$ cat config.mk
export PLATFORM = asap7
export DESIGN_NAME = qspi_master_ctrl
export DESIGN_NICKNAME = d
export VERILOG_FILES = /design/src/rtl/qspi_master_ctrl.sv
export SDC_FILE = /design/constraint.sdc
export NUM_CORES = 1
export LEC_CHECK = 0
export BUFFER_PORTS_ARGS = -buffer_cell BUFx2_ASAP7_75t_R
export CORE_ASPECT_RATIO = 1.5
export CORE_MARGIN = 1.5
export CORE_UTILIZATION = 55
export CORNER = TC
export CTS_CLUSTER_DIAMETER = 25
export CTS_CLUSTER_SIZE = 12
export DETAILED_ROUTE_END_ITERATION = 12
export PLACE_DENSITY = 0.79
export SLEW_MARGIN = 5
export SYNTH_ARGS = -nofsm -noshare
export SYNTH_HDL_FRONTEND = slang
export SYNTH_SLANG_ARGS = --single-unit
$ cat constraint.sdc
# times in ps, capacitances in fF
create_clock -name i_clk -period 780 [get_ports i_clk]
set_input_delay 156 -clock i_clk [delete_from_list [all_inputs] [get_ports i_clk]]
set_output_delay 156 -clock i_clk [all_outputs]
set_load 5 [all_outputs]
$ cat src/rtl/qspi_master_ctrl.sv
// qspi_master_ctrl: single/dual/quad SPI master, MSB first, mode-0 sclk,
// multi-word bursts under one cs_n. Optional macro QSPI_LOOPBACK_EN.
//
// Ports (clock / reset):
//   i_clk, i_reset         system clock; async active-high reset
// Ports (host side):
//   i_start                begin a transfer (sampled in IDLE only)
//   i_lane_mode            0 single, 1 dual, 2/3 quad (latched at start)
//   i_num_words            burst length minus one (latched at start)
//   i_tx_data, o_tx_ready  word to send; loaded while o_tx_ready=1
//   o_rx_data, o_rx_valid  received word and its 1-cycle strobe
//   o_busy, o_done         transfer in progress / end-of-transfer pulse
// Ports (pad side):
//   o_sclk, o_cs_n         serial clock and chip select
//   o_mosi, o_mosi_oe      IO lane outputs and per-lane output enables
//   i_miso                 IO lane inputs
module qspi_master_ctrl #(
  parameter int DATA_W  = 8,
  parameter int CLK_DIV = 2,
  parameter int CNT_W   = 8
) (
  input  logic              i_clk,
  input  logic              i_reset,
  input  logic              i_start,
  input  logic [1:0]        i_lane_mode,
  input  logic [CNT_W-1:0]  i_num_words,
  input  logic [DATA_W-1:0] i_tx_data,
  output logic              o_tx_ready,
  output logic [DATA_W-1:0] o_rx_data,
  output logic              o_rx_valid,
  output logic              o_busy,
  output logic              o_done,
  output logic              o_sclk,
  output logic              o_cs_n,
  output logic [3:0]        o_mosi,
  output logic [3:0]        o_mosi_oe,
  input  logic [3:0]        i_miso
);

  localparam int DIV_W = (CLK_DIV > 1) ? $clog2(CLK_DIV) : 1;
  localparam int SL_W  = $clog2(DATA_W);

  typedef enum logic [1:0] {
    IDLE, CS_SETUP, SHIFT, CS_HOLD
  } state_t;

  state_t r_state, w_next;

  logic [1:0]        r_mode;
  logic [CNT_W-1:0]  r_words;
  logic [DIV_W-1:0]  r_div;
  logic [SL_W-1:0]   r_slot;
  logic [DATA_W-1:0] r_tx, r_rx, r_rx_data;
  logic              r_rx_valid, r_busy, r_done;
  logic              r_sclk, r_cs_n;

  logic              w_tick, w_rise, w_fall;
  logic              w_last_slot, w_last_word;
  logic              w_load, w_done_set, w_active;
  logic [1:0]        w_mode_eff;
  logic [SL_W-1:0]   w_slot_init;
  logic [3:0]        w_bits, w_oe, w_lanes;
  logic              w_sbit;
  logic [DATA_W-1:0] w_tx_shift, w_rx_shift;

  assign w_tick      = r_div == DIV_W'(CLK_DIV - 1);
  assign w_rise      = (r_state == SHIFT) && w_tick && !r_sclk;
  assign w_fall      = (r_state == SHIFT) && w_tick && r_sclk;
  assign w_last_slot = r_slot == '0;
  assign w_last_word = r_words == '0;
  assign w_active    = (r_state == CS_SETUP) || (r_state == SHIFT);

  // First word takes its mode from the port, later words from the latch.
  assign w_mode_eff = (r_state == IDLE) ? i_lane_mode : r_mode;

  always_comb begin
    w_slot_init = SL_W'(DATA_W - 1);
    unique case (1'b1)
      w_mode_eff[1]:          w_slot_init = SL_W'(DATA_W / 4 - 1);
      (w_mode_eff == 2'b01):  w_slot_init = SL_W'(DATA_W / 2 - 1);
      default: ;
    endcase
  end

  always_comb begin
    w_bits     = {3'b000, r_tx[DATA_W-1]};
    w_oe       = 4'b0001;
    w_tx_shift = r_tx << 1;
    w_rx_shift = (r_rx << 1) | DATA_W'(w_sbit);
    unique case (1'b1)
      r_mode[1]: begin
        w_bits     = r_tx[DATA_W-1 -: 4];
        w_oe       = 4'b1111;
        w_tx_shift = r_tx << 4;
        w_rx_shift = (r_rx << 4) | DATA_W'(w_lanes);
      end
      (r_mode == 2'b01): begin
        w_bits     = {2'b00, r_tx[DATA_W-1 -: 2]};
        w_oe       = 4'b0011;
        w_tx_shift = r_tx << 2;
        w_rx_shift = (r_rx << 2) | DATA_W'(w_lanes[1:0]);
      end
      default: ;
    endcase
  end

  assign o_mosi    = w_active ? w_bits : 4'b0000;
  assign o_mosi_oe = w_active ? w_oe : 4'b0000;

`ifdef QSPI_LOOPBACK_EN
  // Sample path reads back what we drive; disabled lanes read 0.
  assign w_lanes = o_mosi & o_mosi_oe;
  assign w_sbit  = w_lanes[0];
`else
  assign w_lanes = i_miso;
  assign w_sbit  = i_miso[1];
`endif

  always_ff @(posedge i_clk or posedge i_reset) begin
    if (i_reset) r_state <= IDLE;
    else         r_state <= w_next;
  end

  always_comb begin
    w_next     = r_state;
    w_load     = 1'b0;
    w_done_set = 1'b0;
    unique case (r_state)
      IDLE: begin
        if (i_start) begin
          w_next = CS_SETUP;
          w_load = 1'b1;
        end
      end
      CS_SETUP: if (w_tick) w_next = SHIFT;
      SHIFT: begin
        if (w_fall && w_last_slot) begin
          if (w_last_word) w_next = CS_HOLD;
          else             w_load = 1'b1;
        end
      end
      CS_HOLD: begin
        if (w_tick) begin
          w_next     = IDLE;
          w_done_set = 1'b1;
        end
      end
      default: w_next = IDLE;
    endcase
  end

  assign o_tx_ready = w_load;

  always_ff @(posedge i_clk or posedge i_reset) begin
    if (i_reset) begin
      r_mode     <= '0;
      r_words    <= '0;
      r_div      <= '0;
      r_slot     <= '0;
      r_tx       <= '0;
      r_rx       <= '0;
      r_rx_data  <= '0;
      r_rx_valid <= 1'b0;
      r_busy     <= 1'b0;
      r_done     <= 1'b0;
      r_sclk     <= 1'b0;
      r_cs_n     <= 1'b1;
    end else begin
      r_rx_valid <= 1'b0;
      r_done     <= 1'b0;
      if (r_state == IDLE || w_tick) r_div <= '0;
      else                           r_div <= r_div + 1'b1;
      if (w_load) begin
        r_tx   <= i_tx_data;
        r_slot <= w_slot_init;
      end
      if (r_state == IDLE && i_start) begin
        r_mode  <= i_lane_mode;
        r_words <= i_num_words;
        r_busy  <= 1'b1;
        r_cs_n  <= 1'b0;
        r_rx    <= '0;
      end
      if (w_rise) begin
        r_sclk <= 1'b1;
        r_rx   <= w_rx_shift;
        if (w_last_slot) begin
          r_rx_data  <= w_rx_shift;
          r_rx_valid <= 1'b1;
        end
      end
      if (w_fall) begin
        r_sclk <= 1'b0;
        if (w_last_slot) begin
          if (!w_last_word) r_words <= r_words - 1'b1;
        end else begin
          r_slot <= r_slot - 1'b1;
          r_tx   <= w_tx_shift;
        end
      end
      if (w_done_set) begin
        r_cs_n <= 1'b1;
        r_done <= 1'b1;
        r_busy <= 1'b0;
      end
    end
  end

  assign o_rx_data  = r_rx_data;
  assign o_rx_valid = r_rx_valid;
  assign o_busy     = r_busy;
  assign o_done     = r_done;
  assign o_sclk     = r_sclk;
  assign o_cs_n     = r_cs_n;

endmodule

==> reports/qor.csv, run 1 <==
metric;value;unit
status;completed;
io_pins;47;
initial_core_util;56.97;%
rrSetupSlack;435;ps
initialDrtViolationCount;64;
hold_violations;0;
leakage;0.02940;uW
criticalPathCategory;reg2out;
timing.critical_path.cells;INVx1, OR5x1, OA21x2, INVx6, BUFx2;
cts_tree;built;
fmax;1914;MHz
layout-drive-gt1-share;33.24;%
ctsResizeCount;0;
drv_cap;0;
rows;37;
portBuffers;46;
grt_use_total;6.843;%
ctsHoldBuffers;0;
wl_m4;64;um
arrival;367;ps
overflow;0;
fin_setup_tns;0;ps
wl_per_cell;1.664;um
synth-seq-cells;44;
setup_viol;0;
dpl.hpwl;561.3;um
worstReg2RegEnd;o_rx_data[5]$_DFFE_PP0P_;
worst_pin_slew;240.7;ps
die-area;130.8;um^2
hold_path.class;reg2reg;
dp_cells;433;
crit_path_start_kind;flip-flop;
ant_nets;0;
nets;391;
place_congestion;0.5431;
htreeDepth;2;
vias_per_cell;6.358;
slew_headroom;24.77;%
cts_root_buf;BUFx2;
postSynthCellCount;289;
pre_cts_slack;303.6;ps
cp_data_required_time;624;ps
rsz0062_at_grt;false;
drv_slew;0;
whs_endpoint;r_words[6]$_DFF_PP0_;
dpl_cell_area;44.31;um^2
die_height;13.28;um
drt_first_pass_iters;3;
first_global_vias;2558;
yosysSeqAreaShare;43.07;%
synth.distinct_cells;32;
wl;734;um
reg2reg_depth;5;
critPathBufInv;3;
r2r-start;r_state[0]$_DFFE_PP0P_;
hold_depth;1;
timing.final.crit_period;522.5;ps
cts.sinks;44;
post-cts-setup-buffers;0;
cts_buffers;5;
stdcell_count;441;
syn_area;38.72;um^2
final_cell_area;44.99;um^2
clk_latency;55;ps
diodes;0;
power_density;9114;mW/mm^2
clk_pin_slew_worst_paths;39;ps
hp-start;r_words[6]$_DFF_PP0_;
m2Wirelength;248;um
slowest_stage;DFFASRHQNx1;
grt_pass1_wl;1.187;mm
setup_ws;257.5;ps
max_stage_delay;90;ps
max-vdd-ir-drop;1.774;mV
grt_max_degree;45;
yosys_warnings;1;
crit_family;flip-flops;
wl_m3;389;um
syn_area_per_cell;0.1340;um^2
fin_crit_sh;66.99;%
drc;0;
syn2layout_area_growth;16.19;%
dr_total_vias;2804;
fp.dieW;9.851;um
fillers;401;
finClkSkew;5.694;ps
core;67.97;um^2
path_max_fanout;15;
critPathCaptureType;output pin;
clockBufferDepth;2;
sequential cells by signal, summed over array words and instances (netlist names):
signal / cells
o_done: 1
r_rx: 7
r_div: 1
r_mode: 2
r_state: 2
o_rx_data: 8
o_rx_valid: 1
r_words: 8
r_tx: 8
o_sclk: 1
o_cs_n: 1
r_slot: 3
o_busy: 1
how the worst max path moves through the flow:
stage | cells past startpoint | slack (ps) | startpoint | to
3_3_place_gp | 6 | 303 | i_start | o_tx_ready
6_report | 5 | 257 | r_state[0]$_DFFE_PP0P_ | o_tx_ready
4_1_cts | 5 | 259 | r_state[0]$_DFFE_PP0P_ | o_tx_ready
2_1_floorplan | 7 | 338 | i_start | o_tx_ready
5_1_grt | 5 | 241 | r_state[0]$_DFFE_PP0P_ | o_tx_ready
3_5_place_dp | 6 | 304 | i_start | o_tx_ready
per-layer routing:
metal	vias to the layer above	track usage (%)	part of all wire [%]
M5	0	2.625	4.4
M7	-	0	0
M4	32	1.929	8.7
M2	1523	13.47	34
M6	0	0	0
M1	1083	-	-
M3	166	15.10	53
cells in the mapped netlist:
| cell | number | area [um^2] |
|---|---|---|
| AO221x1 | 6 | 0.8748 |
| AOI21x1 | 1 | 0.1166 |
| AND2x2 | 7 | 0.6124 |
| OR4x1 | 2 | 0.2041 |
| OR3x1 | 9 | 0.7873 |
| XOR2x2 | 1 | 0.1604 |
| DFFASRHQNx1 | 44 | 16.68 |
| TIEHIx1 | 1 | 0.04374 |
| INVx1 | 45 | 1.968 |
| INVx2 | 1 | 0.05832 |
| AO32x1 | 3 | 0.3499 |
| OAI21x1 | 10 | 1.166 |
| OAI22x1 | 1 | 0.1458 |
| AO21x1 | 23 | 2.012 |
| BUFx6f | 3 | 0.4374 |
| AND5x1 | 3 | 0.3499 |
| AND4x1 | 2 | 0.2041 |
| AOI211x1 | 1 | 0.1750 |
| NAND2x1 | 18 | 1.575 |
| BUFx12f | 1 | 0.2624 |
| OA21x2 | 28 | 2.858 |
| OR5x1 | 1 | 0.1166 |
| AO222x2 | 2 | 0.3499 |
| XNOR2x2 | 2 | 0.3208 |
| OR2x2 | 11 | 0.9623 |
| NAND3x2 | 1 | 0.2916 |
| BUFx3 | 2 | 0.1750 |
| OA211x2 | 13 | 1.516 |
| INVx6 | 1 | 0.1166 |
| NOR2x1 | 15 | 1.312 |
| BUFx2 | 13 | 0.9477 |
| AND3x1 | 18 | 1.575 |
layout by cell type (no fill, tap or decap), drive strengths merged, types with 6 or more instances in the layout:
master and count:
OA21 28, TIEHI 44, OA211 13, AO221 6
AO21 23, NOR2 15, INV 47, DFFASRHQN 44
OR3 9, AND3 18, BUF 54, NAND2 18
OR2 11, AND2 7, OAI21 10
final cells by class:
cell class / instances / area (um^2) / area share (%)
multi-input cells: 178 / 18.04 / 40.08
flip-flops and latches: 44 / 16.68 / 37.07
repair buffers: 46 / 3.353 / 7.453
inverters: 47 / 2.158 / 4.796
well taps: 74 / 2.158 / 4.796
tie cells: 44 / 1.925 / 4.277
clock buffers: 8 / 0.6853 / 1.523
power breakdown:
part | internal, uW | switching, uW | leakage, uW
Clock | 13.3 | 20.2 | 0.000716
Sequential | 108 | 42.4 | 0.00751
Combinational | 109 | 117 | 0.0212
per-stage QoR:
| stage | total power [uW] | hold WS (ps) | util (%) |
|---|---|---|---|
| finish | 410.1 | 66.24 | 66.19 |
| global route | 426.5 | 68.54 | 66.19 |
| CTS | 411.2 | 65.35 | 66.19 |
| detailed placement | 378.8 | 67.90 | 65.19 |
| global placement | 377.0 | 67.06 | 65.19 |
| floorplan | 350.7 | 63.61 | - |
cells by family after synthesis:
| family | share of synthesized area (%) |
|---|---|
| flip-flops | 43.07 |
| buffers and inverters | 10.24 |
| XOR/XNOR | 1.242 |
| AND/OR/NAND/NOR | 20.63 |
| AO/OA/AOI/OAI | 24.70 |
| other | 0.1130 |
No activity file was read; power rests on OpenSTA's default activity.
==> run 2: changes to the inputs <==
Settings changed: CORE_UTILIZATION 55 to 52, PLACE_DENSITY 0.79 to 0.78.
Clock period 780 ps to 425 ps, I/O delays scaled along.
==> reports/qor.csv, run 2 (synthesized netlist as in run 1, its figures left out) <==
metric;value;unit
grt_pass1_wl;1.248;mm
drt_first_pass_iters;4;
dr_total_vias;2912;
path_max_fanout;15;
hold_violations;0;
gr-max-usage-layer;M3;
r2r-start;r_slot[0]$_DFF_PP0_;
timing.final.crit_period;405.8;ps
wl_m3;401;um
cp_data_required_time;340;ps
power_density;16710;mW/mm^2
rsz0062_at_grt;false;
switching_share;43.80;%
grt_use_total;7.038;%
ctsHoldBuffers;0;
setup_viol;0;
drc;0;
clockPowerShare;8.1;%
die-area;136.3;um^2
seqPwrFrac;32.6;%
io_pins;47;
criticalPathCategory;reg2out;
diodes;0;
die_height;13.57;um
p_total;773.0;uW
final_cell_mix;BUFx2, INVx1, DFFASRHQNx1, TIEHIx1, OA21x2;
syn2layout_area_growth;19.47;%
wl_m4;77;um
fin_setup_tns;0;ps
globalRoutem4Util;2.492;%
cts_buffers;5;
crit_path_start;r_words[4]$_DFF_PP0_;
hold_path.class;in2async;
finish.utilization;64.23;%
fmax;2464;MHz
dpl_cell_area;44.95;um^2
place_congestion;0.5496;
clockBufferDepth;2;
slew_headroom;53.64;%
layout_commonest_cell;BUFx2;
htreeDepth;2;
dpl.hpwl;568.5;um
vias_per_cell;6.386;
grt_max_degree;31;
use_m3;15.09;%
wl_per_cell;1.667;um
overflow;0;
critPathCaptureType;output pin;
max-vdd-ir-drop;3.230;mV
nets;404;
m2Wirelength;252;um
status;completed;
p_comb_share;59.3;%
clk_latency;57;ps
layout-drive-gt1-share;35.53;%
drv_slew;0;
finClkSkew;7.087;ps
p_switching;338.6;uW
leakage;0.03126;uW
grtUsagem2;14.27;%
portBuffers;46;
wl;760;um
cts_root_buf;BUFx2;
rows;38;
worst_pin_slew;148.3;ps
holdWs;34.25;ps
fin_crit_sh;95.48;%
drv_cap;0;
p_int;434.4;uW
crit_path_start_kind;flip-flop;
fp.dieW;10.05;um
final_cell_area;46.26;um^2
cts.sinks;44;
core;72.03;um^2
clk_pin_slew_worst_paths;39;ps
cts_tree;built;
arrival;321;ps
initial_core_util;53.76;%
reg2reg_depth;6;
ant_nets;0;
first_global_vias;2677;
fillers;411;
initialDrtViolationCount;77;
[run 2: changes by cell type in the layout (fill, tap and decap cells not counted), sizes merged]
| cell | delta |
|---|---|
| BUF | +12 |
| INV | +1 |
[run 2: power by group through the flow]
| stage | combinational [uW] | sequential (uW) | clock (uW) |
|---|---|---|---|
| after floorplan | 397 | 247 | 0 |
| after global placement | 439 | 258 | 0 |
| after detailed placement | 440 | 261 | 0 |
| after CTS | 449 | 254 | 63.7 |
| after global routing | 480 | 255 | 68.3 |
| final | 458 | 252 | 62.7 |
[run 2: stage by stage]
stage | setup slack, ps | std cells
detailed placement | 57.83 | 441
floorplan | 93.49 | 332
global route | 6.942 | 456
finish | 19.19 | 456
global placement | 64.25 | 441
CTS | 5.681 | 451
[run 2: worst paths after layout]
check                                       end  slack, ps
setup reg to reg           r_words[2]$_DFF_PP0_        118
min in group i_clk            r_tx[7]$_DFF_PP0_         44
max in group asynchronous     r_tx[2]$_DFF_PP0_        298
hold / removal                 o_done$_DFF_PP0_         34
hold reg to reg            r_words[6]$_DFF_PP0_         67
setup / recovery                     o_tx_ready         19
[run 2: worst max-delay path, cell delays in order, from the launching register on]
cell	delay, ps
DFFASRHQNx1	69
AND5x1	59
AND4x1	44
OA21x2	38
INVx6	18
BUFx2	33
[run 2: layout make-up]
| cell class | count | area [um^2] | share of cell area (%) |
|---|---|---|---|
| inverter | 47 | 2.158 | 4.664 |
| timing repair buffer | 59 | 4.549 | 9.833 |
| clock inverter | 1 | 0.08748 | 0.1891 |
| clock buffer | 7 | 0.6124 | 1.324 |
| tap | 76 | 2.216 | 4.790 |
| sequential | 44 | 16.68 | 36.05 |
| multi-input combinational | 178 | 18.04 | 38.99 |
| tie | 44 | 1.925 | 4.160 |
[run 2: per-layer routing]
| metal | share of wire (%) | vias to the layer above |
|---|---|---|
| M7 | 0 | - |
| M2 | 33 | 1571 |
| M3 | 53 | 202 |
| M4 | 10 | 30 |
| M1 | - | 1109 |
| M6 | 0 | 0 |
| M5 | 3.8 | 0 |
[run 2: what timing repair did]
| action | CTS | global route |
|---|---|---|
| setup endpoints to repair | 1 | 1 |
| gates resized for setup | 0 | 0 |
| cloned | 0 | 0 |
| setup buffers | 2 | 5 |
| pin swaps | 0 | 1 |
| hold endpoints to repair | 0 | 0 |
==> run 3: changes to the inputs <==
Settings changed: CORE_UTILIZATION 52 to 45, PLACE_DENSITY 0.78 to 0.7.
Clock period 425 ps to 355 ps, I/O delays scaled along.
==> reports/qor.csv, run 3 (synthesized netlist as in run 1, its figures left out) <==
metric;value;unit
arrival;273;ps
hold_path.class;in2async;
drt_first_pass_iters;4;
portBuffers;46;
die_height;14.36;um
drv_cap;0;
finClkSkew;4.211;ps
pre_cts_slack;36.85;ps
setup_viol;0;
drc;0;
cts.sinks;44;
dr_total_vias;2947;
final_cell_mix;BUFx2, INVx1, DFFASRHQNx1, TIEHIx1, OA21x2;
slew_headroom;53.83;%
holdWs;28.78;ps
io_pins;47;
final_cell_area;47.87;um^2
clk_pin_slew_worst_paths;29;ps
first_global_vias;2801;
syn2layout_area_growth;23.61;%
grt_use_total;6.766;%
overflow;0;
fin_setup_tns;0;ps
cts_tree;built;
fp.dieW;10.57;um
dpl.hpwl;614.9;um
crit_path_start_kind;flip-flop;
hold_violations;0;
m2Wirelength;282;um
cp_data_required_time;284;ps
vias_per_cell;6.217;
nets;416;
fin_crit_sh;96.78;%
cts_buffers;5;
status;completed;
fmax;2911;MHz
place_congestion;0.5351;
finish.utilization;57.20;%
clk_latency;59;ps
die-area;151.9;um^2
criticalPathCategory;reg2out;
path_max_fanout;4;
wl_m3;437;um
wl_m4;67;um
wl_per_cell;1.741;um
dpl_cell_area;45.68;um^2
rsz0062_at_grt;false;
layout-drive-gt1-share;37.76;%
layout_commonest_cell;BUFx2;
power_density;20280;mW/mm^2
worst_pin_slew;147.7;ps
clockBufferDepth;2;
cts_root_buf;BUFx4;
max-vdd-ir-drop;5.473;mV
core;83.69;um^2
grt_max_degree;25;
grt_pass1_wl;1.336;mm
critPathCaptureType;output pin;
initial_core_util;46.27;%
setup_ws;11.42;ps
timing.final.crit_period;343.6;ps
rows;41;
leakage;0.03328;uW
ant_nets;0;
drv_slew;0;
htreeDepth;2;
initialDrtViolationCount;60;
fillers;483;
diodes;0;
wl;825;um
==> run 3: critical path, stage by stage (launching register included) <==
cell and delay (ps):
DFFASRHQNx1 74, NAND3x2 17, OR5x1 54, OA21x2 35
INVx6 10, BUFx3 23
==> run 3: metrics by stage <==
| step | total power (uW) | instances |
|---|---|---|
| floorplan | 770.5 | 332 |
| global placement | 851.1 | 454 |
| detailed placement | 855.5 | 454 |
| CTS | 970.3 | 473 |
| global route | 1009 | 474 |
| finish | 970.7 | 474 |
==> run 3: worst paths after layout <==
| check | from | to | slack [ps] | cells after the start |
|---|---|---|---|---|
| setup / recovery | r_slot[1]$_DFF_PP0_ | o_tx_ready | 11 | 5 |
| hold / removal | i_reset | o_rx_data[2]$_DFFE_PP0P_ | 29 | 2 |
| setup reg to reg | r_slot[1]$_DFF_PP0_ | r_tx[1]$_DFF_PP0_ | 62 | 7 |
| hold reg to reg | r_words[6]$_DFF_PP0_ | r_words[6]$_DFF_PP0_ | 69 | 1 |
| max in group asynchronous | i_reset | r_tx[0]$_DFF_PP0_ | 232 | 3 |
| min in group i_clk | i_num_words[6] | r_words[6]$_DFF_PP0_ | 33 | 3 |
==> run 3: final cells by class <==
type                            count  area, um^2  share of cell area [%]
Tie cell                           44       1.925                   4.021
Sequential cell                    44       16.68                   34.85
Clock inverter                      1     0.07290                  0.1523
Inverter                           47       2.158                   4.508
Tap cell                           82       2.391                   4.995
Multi-Input combinational cell    178       18.30                   38.23
Timing Repair Buffer               71       5.555                   11.61
Clock buffer                        7      0.7873                   1.645
==> run 3: per-layer routing <==
layer	global-route usage, %	part of all wire (%)	vias to the layer above
M4	2.165	8.1	34
M5	2.692	4.6	0
M1	-	-	1133
M3	14.61	53	152
M2	13.34	34	1628
M7	0	0	-
M6	0	0	0
==> run 3: report_power, final <==
part / internal (uW) / switching, uW / total, uW
Sequential: 237 / 56.2 / 293
Clock: 41.2 / 47.8 / 89.1
Combinational: 277 / 311 / 588
==> run 3: timing repair <==
action / 4_1_cts / 5_1_grt
gates resized for setup: 3 / 0
endpoints found under the hold margin: 0 / 0
endpoints found under the setup margin: 1 / 2
setup buffers: 11 / 1
gates cloned: 0 / 0
hold buffers: 0 / 0
pin swaps: 2 / 0
